### config.mk
export PLATFORM = asap7
export DESIGN_NAME = shift_normalizer
export DESIGN_NICKNAME = d
export VERILOG_FILES = /design/src/rtl/shift_norm_pkg.sv /design/src/rtl/shift_normalizer_zero_count8.sv /design/src/rtl/shift_normalizer.sv
export SDC_FILE = /design/constraint.sdc
export NUM_CORES = 1
export LEC_CHECK = 0
export BUFFER_PORTS_ARGS = -buffer_cell BUFx2_ASAP7_75t_R
export CAP_MARGIN = 5
export CORE_ASPECT_RATIO = 1.1
export CORE_MARGIN = 1
export CORE_UTILIZATION = 30
export CORNER = TC
export DETAILED_ROUTE_END_ITERATION = 8
export GPL_TIMING_DRIVEN = 0
export PLACE_DENSITY_LB_ADDON = 0.3
export SLEW_MARGIN = 25
export SYNTH_ARGS = -nofsm -noshare
export SYNTH_HDL_FRONTEND = slang
export SYNTH_SLANG_ARGS = --single-unit
export TNS_END_PERCENT = 1
### constraint.sdc
# times in ps, capacitances in fF
create_clock -name clk -period 230 [get_ports clk]
set_clock_uncertainty 20 [all_clocks]
set_input_delay 57.5 -clock clk [delete_from_list [all_inputs] [get_ports clk]]
set_output_delay 57.5 -clock clk [all_outputs]
set_load 2 [all_outputs]
### src/rtl/shift_norm_pkg.sv
// rtl/shift_norm_pkg.sv - shared widths, state encoding and direction constants for shift_normalizer
package shift_norm_pkg;

    localparam int WORD_W = 8;
    localparam int AMT_W  = 3;

    localparam logic DIR_LEFT  = 1'b0;
    localparam logic DIR_RIGHT = 1'b1;

    typedef enum logic [1:0] {
        IDLE  = 2'd0,
        SHIFT = 2'd1,
        DONE  = 2'd2
    } state_t;

endpackage

### src/rtl/shift_normalizer_zero_count8.sv
// rtl/shift_normalizer_zero_count8.sv - zero_count8: combinational leading/trailing-zero priority encoder
module zero_count8
    import shift_norm_pkg::*;
(
    input  logic [WORD_W-1:0] i_word,
    input  logic              i_dir,
    output logic [AMT_W-1:0]  o_count,
    output logic              o_all_zero
);

    // Later loop iterations win, so the scan order picks the priority bit.
    always_comb begin
        o_count = '0;
        if (i_dir == DIR_LEFT) begin
            for (int i = 0; i < WORD_W; i++) begin
                if (i_word[i]) o_count = AMT_W'(WORD_W - 1 - i);
            end
        end else begin
            for (int i = WORD_W - 1; i >= 0; i--) begin
                if (i_word[i]) o_count = AMT_W'(i);
            end
        end
    end

    assign o_all_zero = (i_word == '0);

endmodule

### src/rtl/shift_normalizer.sv
// rtl/shift_normalizer.sv - left/right justifies an 8-bit word and reports the shift count; SHIFT_NORM_FAST_EN selects single-cycle normalization
module shift_normalizer
    import shift_norm_pkg::*;
(
    input  logic              clk,
    input  logic              rst_n,
    input  logic              in_valid,
    output logic              in_ready,
    input  logic [WORD_W-1:0] a,
    input  logic              dir,
    output logic              out_valid,
    input  logic              out_ready,
    output logic [WORD_W-1:0] y,
    output logic [AMT_W-1:0]  amt,
    output logic              zero
);

    state_t            r_state;
    state_t            w_next;
    logic [WORD_W-1:0] r_work;
    logic              r_dir;
    logic [AMT_W-1:0]  r_amt;
    logic              r_zero;
    logic              w_accept;
    logic              w_shift_done;

`ifdef SHIFT_NORM_FAST_EN
    logic [AMT_W-1:0]  w_cnt;
    logic              w_all_zero;

    zero_count8 u_zero_count8 (
        .i_word     (r_work),
        .i_dir      (r_dir),
        .o_count    (w_cnt),
        .o_all_zero (w_all_zero)
    );

    assign w_shift_done = 1'b1;
`else
    logic w_target;

    assign w_target     = (r_dir == DIR_LEFT) ? r_work[WORD_W-1] : r_work[0];
    assign w_shift_done = (r_work == '0) || w_target;
`endif

    assign w_accept = in_valid && (r_state == IDLE);

    always_ff @(posedge clk or negedge rst_n) begin
        if (!rst_n) r_state <= IDLE;
        else        r_state <= w_next;
    end

    always_comb begin
        w_next    = r_state;
        in_ready  = 1'b0;
        out_valid = 1'b0;
        case (r_state)
            IDLE: begin
                in_ready = 1'b1;
                if (in_valid) w_next = SHIFT;
            end
            SHIFT: begin
                if (w_shift_done) w_next = DONE;
            end
            DONE: begin
                out_valid = 1'b1;
                if (out_ready) w_next = IDLE;
            end
            default: w_next = IDLE;
        endcase
    end

    always_ff @(posedge clk or negedge rst_n) begin
        if (!rst_n) begin
            r_work <= '0;
            r_dir  <= DIR_LEFT;
            r_amt  <= '0;
            r_zero <= 1'b0;
        end else if (w_accept) begin
            r_work <= a;
            r_dir  <= dir;
            r_amt  <= '0;
            r_zero <= 1'b0;
        end else if (r_state == SHIFT) begin
`ifdef SHIFT_NORM_FAST_EN
            r_work <= (r_dir == DIR_LEFT) ? (r_work << w_cnt) : (r_work >> w_cnt);
            r_amt  <= w_cnt;
            r_zero <= w_all_zero;
`else
            if (r_work == '0) begin
                r_zero <= 1'b1;
                r_amt  <= '0;
            end else if (!w_target) begin
                r_work <= (r_dir == DIR_LEFT) ? (r_work << 1) : (r_work >> 1);
                r_amt  <= r_amt + AMT_W'(1);
            end
`endif
        end
    end

    // The work register doubles as the result; it is only meaningful while out_valid is high.
    assign y    = r_work;
    assign amt  = r_amt;
    assign zero = r_zero;

endmodule

== Word level (Yosys, flattened, before mapping) ==
Cells that the tools add are included.

* Memories: 0
* Memory bits (writable): 0
* Output and inout bits: 14
* Bits in latches: 0
* Bits of input ports: 13
* Logic and storage cells: 43
* Memory bits (read-only): 0
* Register bits: 15

* Equal/unequal tests: 8
* Shifts and indexed selects: 0
* Bitwise logic cells: 0
* $add $sub $neg: 1
* $lt $le $gt $ge: 0
* Multipliers: 0
* Reduce and logical (&&, ||, !) cells: 10
* Divide/modulo/power cells: 0
* Muxes and demuxes: 19

{| class="wikitable"
|+ Operator list
! kind !! number
|-
| two-way mux 8 bit || 5
|-
| two-way mux 3 bit || 4
|-
| != test 2 bit, second input constant || 5
|-
| logical NOT 8 bit || 1
|-
| two-way mux 1 bit || 6
|-
| two-way mux 2 bit || 3
|-
| one-hot mux 2 bit (3 select lines) || 1
|-
| AND reduction 3 bit || 2
|-
| AND reduction 2 bit || 2
|-
| nonzero test 2 bit || 2
|-
| adder 3 x 1 -> 3 bit, second input constant || 1
|-
| != test 3 x 2 -> 1 bit, second input constant || 1
|-
| == test 2 x 1 -> 1 bit, second input constant || 1
|-
| == test 2 bit, second input constant || 1
|-
| logical NOT 2 bit || 1
|-
| logical AND 1 bit || 1
|-
| logical OR 1 bit || 1
|}

== Logic depth before layout (Yosys ltp) ==
Gate-level depths: netlist (run 1).

* Depth in word-level cells: 5
* Depth in mapped cells: 6
* Mapped depth without buffers: 5

== Least setup slack after synthesis (run 1) ==
No wires, ideal clock.

* Kind: register -> register
* Start: reg r_work[0], in the netlist y[0]
* End: reg r_work[7], in the netlist y[7]
* Data required time: 191.3 ps
* Setup time: 18.7 ps
* Path slack: -31.2 ps
* Arrival time: 222.4 ps
* Stages on the path, launching flop included: 6
* Buffers on the path: 0
* Period minus slack after synthesis: 261.2 ps
* Cells stage by stage: DFFASRHQNx1 > AND4x1 > AND2x2 > OA31x2 > AND2x2 > AO21x2

* Word-level cells in the longest chain between the ends: 3
* Elaborated cells on any way between the ends: 5

{| class="wikitable"
|+ RTL lines
! item !! line !! text
|-
| start, declared || shift_normalizer.sv:20 || <nowiki>logic [WORD_W-1:0] r_work;</nowiki>
|-
| start signal, assigned || shift_normalizer.sv:94 || <nowiki>r_work <= (r_dir == DIR_LEFT) ? (r_work << 1) : (r_work >> 1);</nowiki>
|-
| logical NOT 8 bit or two-way mux 1 bit (tied branches) || shift_normalizer.sv:90, shift_normalizer.sv:42 ||
|-
| != test 2 bit (no line) || -- ||
|-
| AND reduction 3 bit (no line) (*) || -- ||
|}

Every way passes the cells marked *; elsewhere a longest branch is shown, timed or not.
A chain may end at the register's enable or synchronous reset.

== Worst setup path after layout (run 1) ==
* Start: reg r_work[4], in the netlist y[4]
* End: reg r_work[4], in the netlist y[4]

* Word-level cells in the longest chain between the ends: 3

{| class="wikitable"
|+ RTL lines
! item !! line !! text
|-
| logical NOT 8 bit || shift_normalizer.sv:90 || <nowiki>if (r_work == '0) begin</nowiki>
|-
| != test 2 bit (no line) || -- ||
|-
| AND reduction 3 bit (no line) || -- ||
|}

No other way between the ends.

==> metrics.txt, run 1 <==
# TYPE chip_impl_metric gauge
chip_impl_info{name="outcome",value="finished with violations"} 1
chip_impl_info{name="failed_checks",value="negative setup slack"} 1
chip_impl_info{name="synth_area_leaders",value="DFFASRHQNx1, AND2x2, NAND2x1"} 1
chip_impl_metric{name="worst_setup_hold_path_clk_slew",unit="ps"} 31
chip_impl_metric{name="yosysTopAreaCellShare",unit=""} 0.422
chip_impl_metric{name="power.density",unit="nW/µm²"} 31500
chip_impl_metric{name="cts-buffers-inserted",unit=""} 3
chip_impl_metric{name="detail_route.first_pass.iterations",unit=""} 3
chip_impl_metric{name="cts-htree-levels",unit=""} 1
chip_impl_metric{name="grtUsagem3",unit=""} 0.117
chip_impl_metric{name="fill_cells",unit=""} 242
chip_impl_metric{name="wirelength_m2",unit="µm"} 118
chip_impl_metric{name="chipWidth",unit="µm"} 8.39
chip_impl_metric{name="globalplace.congestion",unit=""} 0.485
chip_impl_metric{name="worst_slew_margin_rel",unit=""} 0.786
chip_impl_metric{name="setup_violations",unit=""} 23
chip_impl_metric{name="m4RoutedLength",unit="µm"} 26
chip_impl_metric{name="ys_seq_elements",unit=""} 15
chip_impl_metric{name="via_count_of_the_first_global_routing_pass",unit=""} 1155
chip_impl_metric{name="period_share",unit=""} 1.13
chip_impl_metric{name="areaGrowthSynthToFinish",unit="%"} 47.8
chip_impl_info{name="grt.busiest_layer",value="M3"} 1
chip_impl_metric{name="mappedNetlistArea",unit="µm²"} 13.5
chip_impl_metric{name="via_count",unit=""} 1130
chip_impl_metric{name="post_synth_num_cell_types",unit=""} 23
chip_impl_metric{name="grt_util_all_layers",unit=""} 0.0558
chip_impl_metric{name="timing.critical_path.fanout_max",unit=""} 5
chip_impl_metric{name="postLayoutSetupSlackWorst",unit="ps"} -29.0
chip_impl_metric{name="cells_after_synth",unit=""} 104
chip_impl_metric{name="pin_count",unit=""} 27
chip_impl_metric{name="rows",unit=""} 25
chip_impl_metric{name="initial_core_util",unit=""} 0.316
chip_impl_metric{name="io_buf_count",unit=""} 26
chip_impl_metric{name="synth.avg_cell_area",unit="µm²"} 0.130
chip_impl_metric{name="seq_area_frac_synth",unit=""} 0.422
chip_impl_metric{name="hold_ws",unit="ps"} 8.20
chip_impl_info{name="post_synthesis_cell_type_with_the_largest_combined_area",value="DFFASRHQNx1"} 1
chip_impl_metric{name="max_cap_violations",unit=""} 0
chip_impl_metric{name="num-nets-final",unit=""} 176
chip_impl_metric{name="cts.sinks",unit=""} 15
chip_impl_info{name="tritoncts",value="done"} 1
chip_impl_metric{name="timing.fmax",unit="GHz"} 3.86
chip_impl_metric{name="drt-total-wl",unit="µm"} 317
chip_impl_metric{name="use_m2",unit=""} 0.111
chip_impl_metric{name="drt_iter0_markers",unit=""} 23
chip_impl_metric{name="total_leakage_power",unit="µW"} 0.0152
chip_impl_metric{name="die_y",unit="µm"} 9.03
chip_impl_metric{name="drcViolationCount",unit=""} 0
chip_impl_info{name="most-common-layout-cells",value="BUFx3, BUFx2, DFFASRHQNx1, TIEHIx1, AND2x2"} 1
chip_impl_metric{name="route.m3.wl",unit="µm"} 161
chip_impl_metric{name="finalMaxSlewViolations",unit=""} 0
chip_impl_metric{name="timing_hold_violations_final",unit=""} 0
chip_impl_metric{name="grt_start_max_net_pins",unit=""} 16
chip_impl_info{name="start_kind",value="register"} 1
chip_impl_metric{name="groute.layer.m4.usage",unit=""} 0.0202
chip_impl_metric{name="tightest_slew",unit="ps"} 68.5
chip_impl_metric{name="final_core_utilization",unit=""} 0.467
chip_impl_metric{name="ant_nets",unit=""} 0
chip_impl_metric{name="drive_gt1_frac",unit=""} 0.543
chip_impl_info{name="most_common_cell_after_layout_fill_and_taps_aside",value="BUFx3"} 1
chip_impl_info{name="min_path_type",value="in2async"} 1
chip_impl_metric{name="grt_pass1_wl",unit="µm"} 520
chip_impl_metric{name="vias_per_cell",unit=""} 5.33
chip_impl_metric{name="insertedDiodeCount",unit=""} 0
chip_impl_info{name="crit_type",value="reg2reg"} 1
chip_impl_metric{name="core_area",unit="µm²"} 42.6
chip_impl_metric{name="post_detailed_route_wirelength_per_cell",unit="µm"} 1.50
chip_impl_metric{name="worstPathArrival",unit="ps"} 272
chip_impl_info{name="critPathCaptureType",value="register"} 1
chip_impl_metric{name="fin_crit",unit="ps"} 259
chip_impl_metric{name="design.die.area",unit="µm²"} 75.7
chip_impl_metric{name="worst-endpoint-required",unit="ps"} 244
chip_impl_metric{name="ys.warnings.count",unit=""} 1
chip_impl_info{name="cts_root_buffer",value="BUFx2"} 1
chip_impl_metric{name="detailedPlacementHpwl",unit="µm"} 222
chip_impl_metric{name="ir_worst_vdd",unit="V"} 0.00475
chip_impl_metric{name="clkLatencyLatePin",unit="ps"} 45
chip_impl_metric{name="cts.path.max_buffers",unit=""} 2
chip_impl_info{name="grt_setup_unrepaired",value="true"} 1
chip_impl_metric{name="grt-ovfl-total",unit=""} 0
state kept, by name, indices dropped and copies added, names as in the netlist:
register	count
amt	3
r_dir	1
r_state	2
y	8
zero	1
metrics by stage:
step           area, µm²  power (µW)  worst slack [ps]  TNS [ps]  cells
6_report            19.9         627             -29.0      -357    212
5_1_grt             19.9         650             -33.6      -487    212
4_1_cts             19.3         603             -26.2      -353    210
3_5_place_dp        17.4         484             -41.6      -392    194
3_3_place_gp        17.4         481             -41.0      -375    194
2_1_floorplan       14.1         416             -30.0      -244    118
power breakdown:
| part | total [µW] | leakage [µW] | switching [µW] | internal (µW) |
|---|---|---|---|---|
| registers | 155 | 0.00259 | 31.9 | 123 |
| clock network | 58.9 | 0.000512 | 27.3 | 31.6 |
| logic | 414 | 0.0121 | 186 | 228 |
| total | 627 | 0.0152 | 245 | 382 |
critical path, cell delays in order (launching register included):
cell and delay [ps]:
DFFASRHQNx1 72, AND4x1 41, AND2x2 26, OA31x2 44, OR3x1 21, OA21x2 21
per-layer routing:
metal / part of all wire / vias to the layer above
M1: - / 450
M2: 0.37 / 614
M3: 0.51 / 53
M4: 0.082 / 13
M5: 0.032 / 0
M6: 0 / 0
M7: 0 / -
cell families (layout without fill, tap and decap cells):
kind of cell           Yosys count  count (layout)  share of synthesized area
AO/OA/AOI/OAI                   27              28                      0.220
other                            1              15                    0.00325
AND/OR/NAND/NOR                 42              42                      0.279
flip-flops                      15              15                      0.422
buffers and inverters           19              62                     0.0758
final timing paths:
| check | endpoint | slack, ps | depth (start not counted) | startpoint |
|---|---|---|---|---|
| worst max-delay path | y[4] | -29 | 5 | y[4] |
| worst min-delay path | r_state[1] | 8 | 2 | rst_n |
| worst max register to register | y[4] | -29 | 5 | y[4] |
| worst min register to register | zero | 51 | 2 | zero |
| max in group asynchronous | y[0] | 160 | 2 | rst_n |
| min in group clk | r_state[1] | 9 | 3 | out_ready |
synth_stat cells:
master / n
BUFx2: 1
INVx1: 15
OA211x2: 6
AND2x4: 1
AND4x1: 2
AND2x2: 12
AO32x1: 1
DFFASRHQNx1: 15
OAI21x1: 1
OR2x2: 1
INVx6: 1
NAND2x1: 11
AOI21x1: 1
AO21x1: 6
OA21x2: 9
AND3x1: 5
BUFx3: 2
TIEHIx1: 1
AO221x1: 1
OA31x2: 1
OR3x1: 8
NOR2x1: 2
AO21x2: 1
layout make-up:
| type | count | area (µm²) | share of cell area |
|---|---|---|---|
| multi-input cells | 70 | 7.01 | 0.352 |
| flip-flops and latches | 15 | 5.69 | 0.286 |
| repair buffers | 39 | 3.47 | 0.174 |
| well taps | 50 | 1.46 | 0.0732 |
| inverters | 16 | 0.889 | 0.0447 |
| tie cells | 15 | 0.656 | 0.0329 |
| clock buffers | 4 | 0.423 | 0.0212 |
| plain buffers | 3 | 0.321 | 0.0161 |
timing repair:
item                                   CTS  global route
setup endpoints to repair               25            26
setup buffers                           10             2
endpoints found under the hold margin   15             0
resized for setup                       18            10
hold buffers                             1             0
cloned                                   1             0
pin swaps                                2             3
Power figures use the tool's default switching activity.
==> run 2, diff against run 1 <==
--- a/config.mk
+++ b/config.mk
@@ -7,13 +7,15 @@
 export LEC_CHECK = 0
 export BUFFER_PORTS_ARGS = -buffer_cell BUFx2_ASAP7_75t_R
 export CAP_MARGIN = 5
+export CELL_PAD_IN_SITES_DETAIL_PLACEMENT = 0
+export CELL_PAD_IN_SITES_GLOBAL_PLACEMENT = 2
 export CORE_ASPECT_RATIO = 1.1
 export CORE_MARGIN = 1
 export CORE_UTILIZATION = 30
 export CORNER = TC
 export DETAILED_ROUTE_END_ITERATION = 8
 export GPL_TIMING_DRIVEN = 0
-export PLACE_DENSITY_LB_ADDON = 0.3
+export PLACE_DENSITY_LB_ADDON = 0.1
 export SLEW_MARGIN = 25
 export SYNTH_ARGS = -nofsm -noshare
 export SYNTH_HDL_FRONTEND = slang
==> constraint.sdc (replaced) <==
# times in ps, capacitances in fF
create_clock -name clk -period 230 [get_ports clk]
set_clock_uncertainty 20 [all_clocks]
set_input_delay 57.5 -clock clk [delete_from_list [all_inputs] [get_ports clk]]
set_output_delay 57.5 -clock clk [all_outputs]
set_load 5 [all_outputs]
==> metrics.txt, run 2 (synthesis results as in run 1) <==
# TYPE chip_impl_metric gauge
chip_impl_metric{name="drcViolationCount",unit=""} 0
chip_impl_metric{name="ff_latch_area",unit="µm²"} 5.69
chip_impl_metric{name="period_share",unit=""} 1.15
chip_impl_metric{name="io_buf_count",unit=""} 26
chip_impl_metric{name="insertedDiodeCount",unit=""} 0
chip_impl_metric{name="worst_slew_margin_rel",unit=""} 0.775
chip_impl_info{name="tritoncts",value="done"} 1
chip_impl_metric{name="hold_ws",unit="ps"} 9.27
chip_impl_metric{name="final_core_utilization",unit=""} 0.460
chip_impl_metric{name="detailedPlacementHpwl",unit="µm"} 231
chip_impl_metric{name="max_cap_violations",unit=""} 0
chip_impl_metric{name="globalplace.congestion",unit=""} 0.482
chip_impl_info{name="crit_type",value="reg2reg"} 1
chip_impl_metric{name="r2r_slack",unit="ps"} -35
chip_impl_metric{name="finalMaxSlewViolations",unit=""} 0
chip_impl_metric{name="grt_util_all_layers",unit=""} 0.0574
chip_impl_metric{name="chipWidth",unit="µm"} 8.39
chip_impl_metric{name="ant_nets",unit=""} 0
chip_impl_info{name="start_kind",value="register"} 1
chip_impl_metric{name="drt_iter0_markers",unit=""} 24
chip_impl_metric{name="grt-ovfl-total",unit=""} 0
chip_impl_info{name="critPathCaptureType",value="register"} 1
chip_impl_metric{name="detail_route.first_pass.iterations",unit=""} 2
chip_impl_metric{name="power.density",unit="nW/µm²"} 33500
chip_impl_metric{name="core_area",unit="µm²"} 42.6
chip_impl_metric{name="numPlacedInstances",unit=""} 194
chip_impl_metric{name="clkLatencyLatePin",unit="ps"} 45
chip_impl_metric{name="areaGrowthSynthToFinish",unit="%"} 45.6
chip_impl_metric{name="timing_hold_violations_final",unit=""} 0
chip_impl_info{name="min_path_type",value="in2async"} 1
chip_impl_metric{name="cts.path.max_buffers",unit=""} 2
chip_impl_metric{name="die_y",unit="µm"} 9.03
chip_impl_metric{name="vias_per_cell",unit=""} 5.47
chip_impl_info{name="outcome",value="finished with violations"} 1
chip_impl_metric{name="pin_count",unit=""} 27
chip_impl_metric{name="multi_input_area",unit="µm²"} 7.12
chip_impl_info{name="most_common_cell_after_layout_fill_and_taps_aside",value="BUFx2"} 1
chip_impl_metric{name="design.die.area",unit="µm²"} 75.7
chip_impl_info{name="grt_setup_unrepaired",value="true"} 1
chip_impl_metric{name="timing.fmax",unit="GHz"} 3.78
chip_impl_info{name="failed_checks",value="negative setup slack"} 1
chip_impl_info{name="worstReg2RegStart",value="y[0]"} 1
chip_impl_metric{name="fin_crit",unit="ps"} 265
chip_impl_metric{name="grt_start_max_net_pins",unit=""} 16
chip_impl_info{name="cts_root_buffer",value="BUFx2"} 1
chip_impl_metric{name="cts-buffers-inserted",unit=""} 3
chip_impl_metric{name="largest_register_ffs",unit=""} 8
chip_impl_metric{name="worst-endpoint-required",unit="ps"} 240
chip_impl_metric{name="drt-total-wl",unit="µm"} 330
chip_impl_metric{name="post_detailed_route_wirelength_per_cell",unit="µm"} 1.62
chip_impl_metric{name="postLayoutSetupSlackWorst",unit="ps"} -34.8
chip_impl_info{name="regToRegEndpoint",value="y[7]"} 1
chip_impl_metric{name="ir_worst_vdd",unit="V"} 0.00465
chip_impl_metric{name="total_power",unit="µW"} 657
chip_impl_metric{name="tightest_slew",unit="ps"} 72.1
chip_impl_metric{name="worst_setup_hold_path_clk_slew",unit="ps"} 31
chip_impl_metric{name="reg2reg_depth",unit=""} 6
chip_impl_metric{name="via_count",unit=""} 1115
chip_impl_metric{name="final-instance-count-excl-fill",unit=""} 204
chip_impl_metric{name="setup_violations",unit=""} 24
chip_impl_metric{name="rows",unit=""} 25
chip_impl_metric{name="cts.sinks",unit=""} 15
chip_impl_metric{name="num-nets-final",unit=""} 168
chip_impl_metric{name="timing.critical_path.fanout_max",unit=""} 5
chip_impl_metric{name="total_leakage_power",unit="µW"} 0.0150
chip_impl_metric{name="fill_cells",unit=""} 233
chip_impl_metric{name="drive_gt1_frac",unit=""} 0.532
chip_impl_metric{name="via_count_of_the_first_global_routing_pass",unit=""} 1213
chip_impl_metric{name="grt_pass1_wl",unit="µm"} 531
chip_impl_info{name="most-common-layout-cells",value="BUFx2, DFFASRHQNx1, TIEHIx1, AND2x2"} 1
chip_impl_metric{name="initial_core_util",unit=""} 0.316
chip_impl_metric{name="cts-htree-levels",unit=""} 1
chip_impl_metric{name="worstPathArrival",unit="ps"} 275
## run 2: changes by cell type in the layout (fill, tap and decap cells not counted), sizes merged
cell	change
BUF	-8
## run 2: what timing repair did
| action | in CTS | in global routing |
|---|---|---|
| endpoints found under the setup margin | 27 | 28 |
| setup buffers | 4 | 0 |
| pin swaps | 10 | 7 |
| hold buffers | 1 | 0 |
| hold endpoints to repair | 15 | 0 |
| resized for setup | 35 | 11 |
| cloned | 1 | 0 |
## run 2: metal layers
metal  routed length (µm)  GRT usage
M2                    127      0.113
M3                    168      0.122
M4                     23     0.0202
M5                     11     0.0240
M6                      0          0
M7                      0          0
## run 2: layout make-up
class	instances	area share
multi-input cells	70	0.363
well taps	50	0.0743
tie cells	15	0.0335
plain buffers	3	0.0178
clock buffers	4	0.0216
inverters	16	0.0461
flip-flops and latches	15	0.290
repair buffers	31	0.154
## run 2: critical path, stage by stage (launching register included)
cell and delay (ps):
DFFASRHQNx1 74, BUFx3 29, BUFx4f 20, AOI21x1 17, OA31x2 49, AND2x2 25
AO21x2 16
## run 2: metrics by stage
stage / worst slack [ps] / setup TNS (ps) / instance area, µm²
4_1_cts: -33.4 / -485 / 19.3
6_report: -34.8 / -464 / 19.6
2_1_floorplan: -30.1 / -247 / 14.1
3_3_place_gp: -45.8 / -423 / 17.4
5_1_grt: -37.1 / -608 / 19.6
3_5_place_dp: -45.8 / -430 / 17.4
## run 2: power breakdown
group	internal [µW]	switching [µW]	total [µW]
sequential	123	38.1	161
combinational	220	215	435
clock	31.6	28.6	60.2
## run 2: worst max path at each step
| stage | start | endpoint | slack [ps] | cells after the start |
|---|---|---|---|---|
| 6_report | y[0] | y[7] | -35 | 6 |
| 5_1_grt | r_state[0] | in_ready | -37 | 3 |
| 4_1_cts | r_state[1] | in_ready | -33 | 2 |
| 3_5_place_dp | y[0] | y[6] | -46 | 5 |
| 3_3_place_gp | y[0] | y[6] | -46 | 5 |
| 2_1_floorplan | y[0] | y[6] | -30 | 5 |
==> run 3, diff against run 2 <==
--- a/config.mk
+++ b/config.mk
@@ -15,6 +15,7 @@
 export CORNER = TC
 export DETAILED_ROUTE_END_ITERATION = 8
 export GPL_TIMING_DRIVEN = 0
+export HOLD_SLACK_MARGIN = 12.0
 export PLACE_DENSITY_LB_ADDON = 0.1
 export SLEW_MARGIN = 25
 export SYNTH_ARGS = -nofsm -noshare
==> metrics.txt, run 3 (synthesis results as in run 1) <==
# TYPE chip_impl_metric gauge
chip_impl_info{name="most_common_cell_after_layout_fill_and_taps_aside",value="BUFx2"} 1
chip_impl_metric{name="max_cap_violations",unit=""} 0
chip_impl_metric{name="worst_slew_margin_rel",unit=""} 0.776
chip_impl_info{name="worst_path_dominant_cell_family",value="compound AO/OA/AOI/OAI gates"} 1
chip_impl_metric{name="ff_latch_area",unit="µm²"} 5.69
chip_impl_metric{name="pin_count",unit=""} 27
chip_impl_metric{name="crit_buf_inv",unit=""} 2
chip_impl_metric{name="cts.sinks",unit=""} 15
chip_impl_metric{name="design.die.area",unit="µm²"} 75.7
chip_impl_metric{name="cts-htree-levels",unit=""} 1
chip_impl_metric{name="via_count",unit=""} 1127
chip_impl_metric{name="total_leakage_power",unit="µW"} 0.0151
chip_impl_metric{name="largest_register_ffs",unit=""} 8
chip_impl_metric{name="timing_hold_violations_final",unit=""} 0
chip_impl_info{name="grt_setup_unrepaired",value="true"} 1
chip_impl_metric{name="drt-total-wl",unit="µm"} 332
chip_impl_metric{name="drive_gt1_frac",unit=""} 0.538
chip_impl_info{name="cp_slowest_cell",value="DFFASRHQNx1"} 1
chip_impl_metric{name="fin_crit",unit="ps"} 263
chip_impl_metric{name="num-nets-final",unit=""} 170
chip_impl_metric{name="multi_input_area",unit="µm²"} 7.12
chip_impl_metric{name="final_design_area_no_fill",unit="µm²"} 19.8
chip_impl_info{name="tritoncts",value="done"} 1
chip_impl_metric{name="cts-buffers-inserted",unit=""} 3
chip_impl_metric{name="ir_worst_vdd",unit="V"} 0.00466
chip_impl_metric{name="die_y",unit="µm"} 9.03
chip_impl_info{name="most-common-layout-cells",value="BUFx2, DFFASRHQNx1, TIEHIx1, AND2x2"} 1
chip_impl_info{name="critPathCaptureType",value="register"} 1
chip_impl_metric{name="power.density",unit="nW/µm²"} 33300
chip_impl_metric{name="grt_start_max_net_pins",unit=""} 16
chip_impl_metric{name="initial_core_util",unit=""} 0.316
chip_impl_metric{name="io_buf_count",unit=""} 26
chip_impl_info{name="min_path_type",value="in2reg"} 1
chip_impl_metric{name="setup_violations",unit=""} 24
chip_impl_metric{name="areaGrowthSynthToFinish",unit="%"} 46.6
chip_impl_info{name="outcome",value="finished with violations"} 1
chip_impl_metric{name="detail_route.first_pass.iterations",unit=""} 2
chip_impl_metric{name="via_count_of_the_first_global_routing_pass",unit=""} 1217
chip_impl_info{name="start_kind",value="register"} 1
chip_impl_metric{name="post_detailed_route_wirelength_per_cell",unit="µm"} 1.61
chip_impl_info{name="crit_type",value="reg2reg"} 1
chip_impl_metric{name="core_area",unit="µm²"} 42.6
chip_impl_info{name="cell_chain_critical_path",value="BUFx3, BUFx4f, AOI21x1, OA31x2, AND2x2, AO21x2"} 1
chip_impl_metric{name="drt_iter0_markers",unit=""} 21
chip_impl_metric{name="cts.path.max_buffers",unit=""} 2
chip_impl_metric{name="grt_pass1_wl",unit="µm"} 535
chip_impl_info{name="cts_root_buffer",value="BUFx2"} 1
chip_impl_metric{name="postLayoutSetupSlackWorst",unit="ps"} -33.4
chip_impl_metric{name="tightest_slew",unit="ps"} 71.6
chip_impl_metric{name="rows",unit=""} 25
chip_impl_metric{name="vias_per_cell",unit=""} 5.47
chip_impl_metric{name="worstPathArrival",unit="ps"} 274
chip_impl_metric{name="period_share",unit=""} 1.15
chip_impl_metric{name="timing.critical_path.fanout_max",unit=""} 5
chip_impl_metric{name="worst-endpoint-required",unit="ps"} 241
chip_impl_metric{name="chipWidth",unit="µm"} 8.39
chip_impl_metric{name="fill_cells",unit=""} 237
chip_impl_metric{name="worst_setup_hold_path_clk_slew",unit="ps"} 31
chip_impl_metric{name="timing.fmax",unit="GHz"} 3.80
chip_impl_metric{name="insertedDiodeCount",unit=""} 0
chip_impl_metric{name="grt_util_all_layers",unit=""} 0.0577
chip_impl_info{name="failed_checks",value="negative setup slack"} 1
chip_impl_metric{name="detailed_place.area",unit="µm²"} 17.4
chip_impl_metric{name="clkLatencyLatePin",unit="ps"} 45
chip_impl_metric{name="total_power",unit="µW"} 658
chip_impl_metric{name="drcViolationCount",unit=""} 0
chip_impl_metric{name="globalplace.congestion",unit=""} 0.482
chip_impl_metric{name="cp_slowest_stage_delay",unit="ps"} 73
chip_impl_metric{name="detailedPlacementHpwl",unit="µm"} 231
chip_impl_metric{name="grt-ovfl-total",unit=""} 0
chip_impl_metric{name="finalMaxSlewViolations",unit=""} 0
chip_impl_metric{name="ant_nets",unit=""} 0
[run 3: changes by cell type in the layout (fill, tap and decap cells not counted), sizes merged]
cell,before,now
BUF,38,40
[run 3: area by class of cell]
cell class                 instances  area share
multi-input combinational         70       0.360
tie                               15      0.0332
sequential                        15       0.288
tap                               50      0.0738
inverter                          16      0.0458
clock buffer                       4      0.0214
timing repair buffer              33       0.160
buffer                             3      0.0177
[run 3: what timing repair did]
action                                 in CTS  in global routing
setup buffers                               4                  0
endpoints found under the hold margin      16                  0
setup endpoints to repair                  27                 28
gates resized for setup                    35                 11
cloned                                      1                  0
hold buffers                                3                  0
pin swaps                                  10                  7
[run 3: metal layers]
| metal | vias up | routed length (µm) | global-route usage |
|---|---|---|---|
| M1 | 438 | - | - |
| M2 | 624 | 124 | 0.113 |
| M3 | 49 | 170 | 0.123 |
| M4 | 16 | 25 | 0.0208 |
| M5 | 0 | 11 | 0.0240 |
| M6 | 0 | 0 | 0 |
| M7 | - | 0 | 0 |
[run 3: final timing paths]
| path | startpoint | endpoint | slack, ps | depth (start not counted) |
|---|---|---|---|---|
| setup / recovery | y[0] | y[7] | -33 | 6 |
| hold / removal | dir | r_dir | 24 | 3 |
| setup reg to reg | y[0] | y[7] | -33 | 6 |
| hold reg to reg | zero | zero | 50 | 2 |
| max in group asynchronous | rst_n | y[3] | 143 | 3 |
| min in group asynchronous | rst_n | y[2] | 26 | 3 |
[run 3: worst min-delay path, cell delays in order]
cell and delay, ps:
BUFx2 15, AND2x2 19, AO21x1 17
[run 3: power by group]
group	switching (µW)	total, µW	internal, µW
combinational	216	436	221
clock	28.6	60.2	31.6
sequential	38.1	161	123
[run 3: through the flow]
| stage | worst slack, ps | TNS (ps) | hold slack, ps | utilization | instances |
|---|---|---|---|---|---|
| 4_1_cts | -33.4 | -485 | 22.2 | 0.457 | 206 |
| 6_report | -33.4 | -465 | 23.6 | 0.463 | 206 |
| 2_1_floorplan | -30.1 | -247 | 16.3 | - | 118 |
| 3_5_place_dp | -45.8 | -430 | 48.8 | 0.409 | 194 |
| 5_1_grt | -37.0 | -608 | 20.6 | 0.463 | 206 |
| 3_3_place_gp | -45.8 | -423 | 48.8 | 0.409 | 194 |
